--- config.mk ---
export PLATFORM = asap7
export DESIGN_NAME = calendario_param
export DESIGN_NICKNAME = d
export VERILOG_FILES = /design/src/rtl/calendario_param.sv
export SDC_FILE = /design/constraint.sdc
export NUM_CORES = 1
export LEC_CHECK = 0
export ABC_CLOCK_PERIOD_IN_PS = 305
export BUFFER_PORTS_ARGS = -buffer_cell BUFx2_ASAP7_75t_R
export CAP_MARGIN = 10
export CORE_MARGIN = 2
export CORE_UTILIZATION = 51
export CORNER = BC
export DETAILED_ROUTE_END_ITERATION = 12
export PLACE_DENSITY = 0.88
export SLEW_MARGIN = 20
export SYNTH_ARGS = -nofsm -noshare
export SYNTH_HDL_FRONTEND = slang
export SYNTH_SLANG_ARGS = --single-unit
--- constraint.sdc ---
# times in ps, capacitances in fF
create_clock -name clk -period 305 [get_ports clk]
set_clock_uncertainty 20 [all_clocks]
set_input_delay 61 -clock clk [delete_from_list [all_inputs] [get_ports clk]]
set_output_delay 61 -clock clk [all_outputs]
set_load 5 [all_outputs]
--- src/rtl/calendario_param.sv ---
// calendario_param: BCD day/month/year calendar with true month lengths,
// Gregorian leap years, day-of-week tracking and a validated parallel load.
// One day is added per cycle with en=1 (load=0); load takes priority over en.
// All outputs are registered except leap, which is decoded from the year register.
module calendario_param #(
    parameter int              YEAR_DIGITS = 4,
    parameter logic [15:0]     YEAR_RESET  = 16'h2000,
    parameter logic [2:0]      DOW_RESET   = 3'd6,
    parameter bit              LEAP_EN     = 1'b1
) (
    input  logic                       clk,
    input  logic                       rst,
    input  logic                       en,
    input  logic                       load,
    input  logic [3:0]                 ld_du,
    input  logic [3:0]                 ld_dd,
    input  logic [3:0]                 ld_mu,
    input  logic [3:0]                 ld_md,
    input  logic [4*YEAR_DIGITS-1:0]   ld_year,
    input  logic [2:0]                 ld_dow,
    output logic [3:0]                 du,
    output logic [3:0]                 dd,
    output logic [3:0]                 mu,
    output logic [3:0]                 md,
    output logic [4*YEAR_DIGITS-1:0]   year,
    output logic [2:0]                 dow,
    output logic                       leap,
    output logic                       roll_m,
    output logic                       roll_y,
    output logic                       ld_err
);

    localparam int YW = 4 * YEAR_DIGITS;

    // Two-digit BCD value divisible by 4: even tens need units 0/4/8,
    // odd tens need units 2/6.
    function automatic logic div4(input logic [3:0] t, input logic [3:0] u);
        if (t[0])
            return (u == 4'd2) || (u == 4'd6);
        else
            return (u == 4'd0) || (u == 4'd4) || (u == 4'd8);
    endfunction

    // Gregorian leap test straight from BCD digits. Century years defer to
    // the upper two digits; a two-digit year of 00 is treated as leap.
    function automatic logic leap_of(input logic [YW-1:0] y);
        logic [15:0] y16;
        y16 = 16'(y);
        if (!LEAP_EN)
            return 1'b0;
        else if (y16[7:0] != 8'h00)
            return div4(y16[7:4], y16[3:0]);
        else if (YEAR_DIGITS == 4)
            return div4(y16[15:12], y16[11:8]);
        else
            return 1'b1;
    endfunction

    // Month length as a packed BCD pair {tens, units}.
    function automatic logic [7:0] month_len(input logic [7:0] m, input logic lp);
        case (m)
            8'h04, 8'h06, 8'h09, 8'h11: return 8'h30;
            8'h02:                      return lp ? 8'h29 : 8'h28;
            default:                    return 8'h31;
        endcase
    endfunction

    logic [3:0]    du_q, dd_q, mu_q, md_q;
    logic [3:0]    du_d, dd_d, mu_d, md_d;
    logic [YW-1:0] year_q, year_d;
    logic [2:0]    dow_q, dow_d;
    logic          roll_m_q, roll_m_d;
    logic          roll_y_q, roll_y_d;
    logic          ld_err_q, ld_err_d;

    logic [YW-1:0] year_inc;
    logic          carry;
    logic          ld_digits_ok;
    logic          ld_month_ok;
    logic          ld_day_ok;
    logic          ld_ok;
    logic [7:0]    cur_len;
    logic [7:0]    ld_len;
    logic          month_end;
    logic          year_end;

    assign leap    = leap_of(year_q);
    assign cur_len = month_len({md_q, mu_q}, leap);
    assign ld_len  = month_len({ld_md, ld_mu}, leap_of(ld_year));

    assign month_end = ({dd_q, du_q} == cur_len);
    assign year_end  = month_end && ({md_q, mu_q} == 8'h12);

    // BCD ripple increment of the year; all-9s wraps to all-0s.
    always_comb begin
        year_inc = year_q;
        carry    = 1'b1;
        for (int i = 0; i < YEAR_DIGITS; i++) begin
            if (carry) begin
                if (year_q[4*i +: 4] == 4'd9) begin
                    year_inc[4*i +: 4] = 4'd0;
                end else begin
                    year_inc[4*i +: 4] = year_q[4*i +: 4] + 4'd1;
                    carry = 1'b0;
                end
            end
        end
    end

    // Load validation: every digit BCD, month 01-12, day 01..length, dow 0-6.
    always_comb begin
        ld_digits_ok = (ld_du <= 4'd9) && (ld_dd <= 4'd9) &&
                       (ld_mu <= 4'd9) && (ld_md <= 4'd9);
        for (int i = 0; i < YEAR_DIGITS; i++) begin
            if (ld_year[4*i +: 4] > 4'd9)
                ld_digits_ok = 1'b0;
        end
        ld_month_ok = ((ld_md == 4'd0) && (ld_mu != 4'd0)) ||
                      ((ld_md == 4'd1) && (ld_mu <= 4'd2));
        // BCD pairs with valid digits order the same as their numeric values.
        ld_day_ok   = ({ld_dd, ld_du} != 8'h00) && ({ld_dd, ld_du} <= ld_len);
        ld_ok       = ld_digits_ok && ld_month_ok && ld_day_ok && (ld_dow <= 3'd6);
    end

    // Next-state selection: load beats advance; pulses default low.
    always_comb begin
        du_d     = du_q;
        dd_d     = dd_q;
        mu_d     = mu_q;
        md_d     = md_q;
        year_d   = year_q;
        dow_d    = dow_q;
        roll_m_d = 1'b0;
        roll_y_d = 1'b0;
        ld_err_d = 1'b0;
        if (load) begin
            if (ld_ok) begin
                du_d   = ld_du;
                dd_d   = ld_dd;
                mu_d   = ld_mu;
                md_d   = ld_md;
                year_d = ld_year;
                dow_d  = ld_dow;
            end else begin
                ld_err_d = 1'b1;
            end
        end else if (en) begin
            dow_d = (dow_q == 3'd6) ? 3'd0 : dow_q + 3'd1;
            if (month_end) begin
                du_d     = 4'd1;
                dd_d     = 4'd0;
                roll_m_d = 1'b1;
                if (year_end) begin
                    mu_d     = 4'd1;
                    md_d     = 4'd0;
                    year_d   = year_inc;
                    roll_y_d = 1'b1;
                end else if (mu_q == 4'd9) begin
                    mu_d = 4'd0;
                    md_d = md_q + 4'd1;
                end else begin
                    mu_d = mu_q + 4'd1;
                end
            end else if (du_q == 4'd9) begin
                du_d = 4'd0;
                dd_d = dd_q + 4'd1;
            end else begin
                du_d = du_q + 4'd1;
            end
        end
    end

    // State registers with synchronous active-low reset to 01-01-YEAR_RESET.
    always_ff @(posedge clk) begin
        if (!rst) begin
            du_q     <= 4'd1;
            dd_q     <= 4'd0;
            mu_q     <= 4'd1;
            md_q     <= 4'd0;
            year_q   <= YEAR_RESET[YW-1:0];
            dow_q    <= DOW_RESET;
            roll_m_q <= 1'b0;
            roll_y_q <= 1'b0;
            ld_err_q <= 1'b0;
        end else begin
            du_q     <= du_d;
            dd_q     <= dd_d;
            mu_q     <= mu_d;
            md_q     <= md_d;
            year_q   <= year_d;
            dow_q    <= dow_d;
            roll_m_q <= roll_m_d;
            roll_y_q <= roll_y_d;
            ld_err_q <= ld_err_d;
        end
    end

    assign du     = du_q;
    assign dd     = dd_q;
    assign mu     = mu_q;
    assign md     = md_q;
    assign year   = year_q;
    assign dow    = dow_q;
    assign roll_m = roll_m_q;
    assign roll_y = roll_y_q;
    assign ld_err = ld_err_q;

endmodule

==> metrics.txt <==
outcome=complete, no violations; vias in the first global route=4,471; multi-input logic area=34.10 um^2; total setup buffers inserted after CTS=0; CP startpoint=md[2]; CP Class=reg -> reg; Root Buffer=BUFx2; CP arrival=314 ps; origin of the critical flop-to-flop path=md[2]; Cell Pwr Density=8200 nW/um^2; fillers=526; RSZ-0062 raised after global routing=no; TritonCTS clock tree=built; CP startpoint kind=flop; RD Place Congestion=0.5994; latest clock arrival within the worst-skew pair=41 ps; Ys Warns=1; starting density of the core=52.61%; clock transition at the registers of the reported paths=29 ps; largest area contributor in the netlist=DFFHQNx1; Main synth FF type=DFFHQNx1; # nets final=588; largest net degree at the start of global routing=38; Buf/Inv on CP=0; Tcrit/Tclk final=97.86%; Slew Limit Fails=0; kind of cell adding the most delay to the critical path=compound AO/OA/AOI/OAI gates; Setup TNS=0 ps; share of layout cells above drive strength 1=46.63%; most frequent cells in the layout=BUFx2, BUFx3, INVx1, DFFHQNx1, AO21x1; ANT cells=0; CTS Buf Count=5; clock buffer depth=2; Worst EP required=320 ps; die width=13.93 um; Cell Area, Synth=50.26 um^2; I/O Buffers=77; Placement Setup Slack=-21.01 ps; Crit. End Element=flop; largest cells by area after synthesis=DFFHQNx1, OA21x2, OA211x2, AO21x1, AND2x2; maxcap violations=0; DP Cell Count=614; CP Max Fanout=15; via/cell ratio=7.795; Yosys cell types=38; Period minus WS final=298.5 ps; final hold viol count=0; Synth Instances=443; hold_sp=en; Rows=36; async set-reset flop share out of synthesis=0%; total clock sinks=38; # H-tree levels=2; Syn Area/Cell=0.1134 um^2; Routed Antenna Nets=0; slowest CP cell=DFFHQNx1; final hold slack=15.47 ps; Core ar.=95.53 um^2; initial DRC count=180; wire length after detailed routing=1393 um; worst vdd ir=2.390 mV; Finish-stage setup viols=0; Core Util, Final=63.86%; Syn Nets=482; Post-Layout Cell Count=621; first-pass GRT wire length=2181 um; total gr overflow=0; wire per inst=2.243 um; vias=4,841; I/O pins=78; gr usage total=8.364%; Setup WS post-layout=6.530 ps; commonest non-fill, non-tap cell in the layout=BUFx2; Hold Path Class=in -> reg; sequential share of the synthesized area=22.05%; worst path cell trace=AND4x1 -> AND5x1 -> AND4x1 -> AO32x1 -> AO211x2 -> OA21x2 -> AO221x1 -> AO32x1; relative slew slack=72.07%; CTS Hold Bufs=0; FF/Latch Area=11.08 um^2; Vert. Die Dim=13.93 um; drt first pass iters=4; flops & latches, synth=38; post-detail-place hpwl=1124 um; FMAX=3.350 GHz; Worst Tran Pin Value=89.38 ps; Max stage delay on crit path=44 ps; DRC=0; top cell type's share of synthesized area=22.05%; area grow syn2layout=21.38%; Lkg Pwr=0.04009 uW; Resize count post-CTS=0; die area=193.9 um^2
[area by class of cell]
class / count / share of cell area [%]
clock inverters: 1 / 0.1195
clock buffers: 6 / 0.7887
flip-flops and latches: 38 / 18.16
multi-input cells: 318 / 55.90
well taps: 72 / 3.442
repair buffers: 134 / 17.76
inverters: 52 / 3.824
[cell usage after synthesis, drive strengths merged, types with 2 or more instances]
cell type	instances
OAI21	5
OR3	19
AO221	12
OR4	16
OA211	25
OR2	14
XNOR2	2
AO21	33
NOR2	15
DFFHQN	38
OA21	31
NAND2	18
AO211	2
AO22	4
AOI22	2
OR5	9
OA31	4
AND2	27
AO32	11
INV	52
AND4	15
XOR2	3
AOI21	10
AND3	22
AOI211	6
NOR3	2
AND5	7
BUF	35
[where the power goes]
group / switching (uW) / total [uW] / internal, uW
combinational: 101 / 194 / 92.3
clock: 66.0 / 97.9 / 31.9
sequential: 10.5 / 209 / 198
total: 178 / 500 / 322
[sequential cells by signal, indices dropped and copies added (netlist names), 3 cells and up]
| name | cells |
|---|---|
| md | 4 |
| du | 4 |
| mu | 4 |
| dow | 3 |
| year | 16 |
| dd | 4 |
[layer usage]
metal / up-vias / track usage, % / share of wire, % / wire length [um]
M1: 1849 / - / - / -
M2: 2543 / 17.50 / 33 / 460
M3: 400 / 17.77 / 51 / 706
M4: 49 / 3.006 / 13 / 182
M5: 0 / 2.058 / 3.1 / 43
M6: 0 / 0 / 0 / 0
M7: - / 0 / 0 / 0
[stage by stage]
step	instance area [um^2]	total power (uW)
detailed placement	60.43	407.4
global placement	60.43	404.4
finish	61.00	500.2
floorplan	50.32	352.1
global route	61.00	512.8
CTS	60.99	498.6
[worst paths after layout]
| path | end | slack (ps) | cells after the start |
|---|---|---|---|
| min | roll_m | 15 | 2 |
| max | md[2] | 7 | 8 |
| min reg2reg | year[13] | 38 | 2 |
| max reg2reg | md[2] | 7 | 8 |
[worst reg2reg max path, stage by stage (launching register included)]
cell,delay (ps)
DFFHQNx1,44
AND4x1,28
AND5x1,40
AND4x1,24
AO32x1,24
AO211x2,31
OA21x2,38
AO221x1,26
AO32x1,18
[logic make-up after synthesis]
kind of cell    synth area share [%]
compound gates                 34.90
buf+inv                        10.12
xor+xnor                       1.596
flops                          22.05
simple gates                   31.33
No activity file was read; power rests on OpenSTA's default activity.
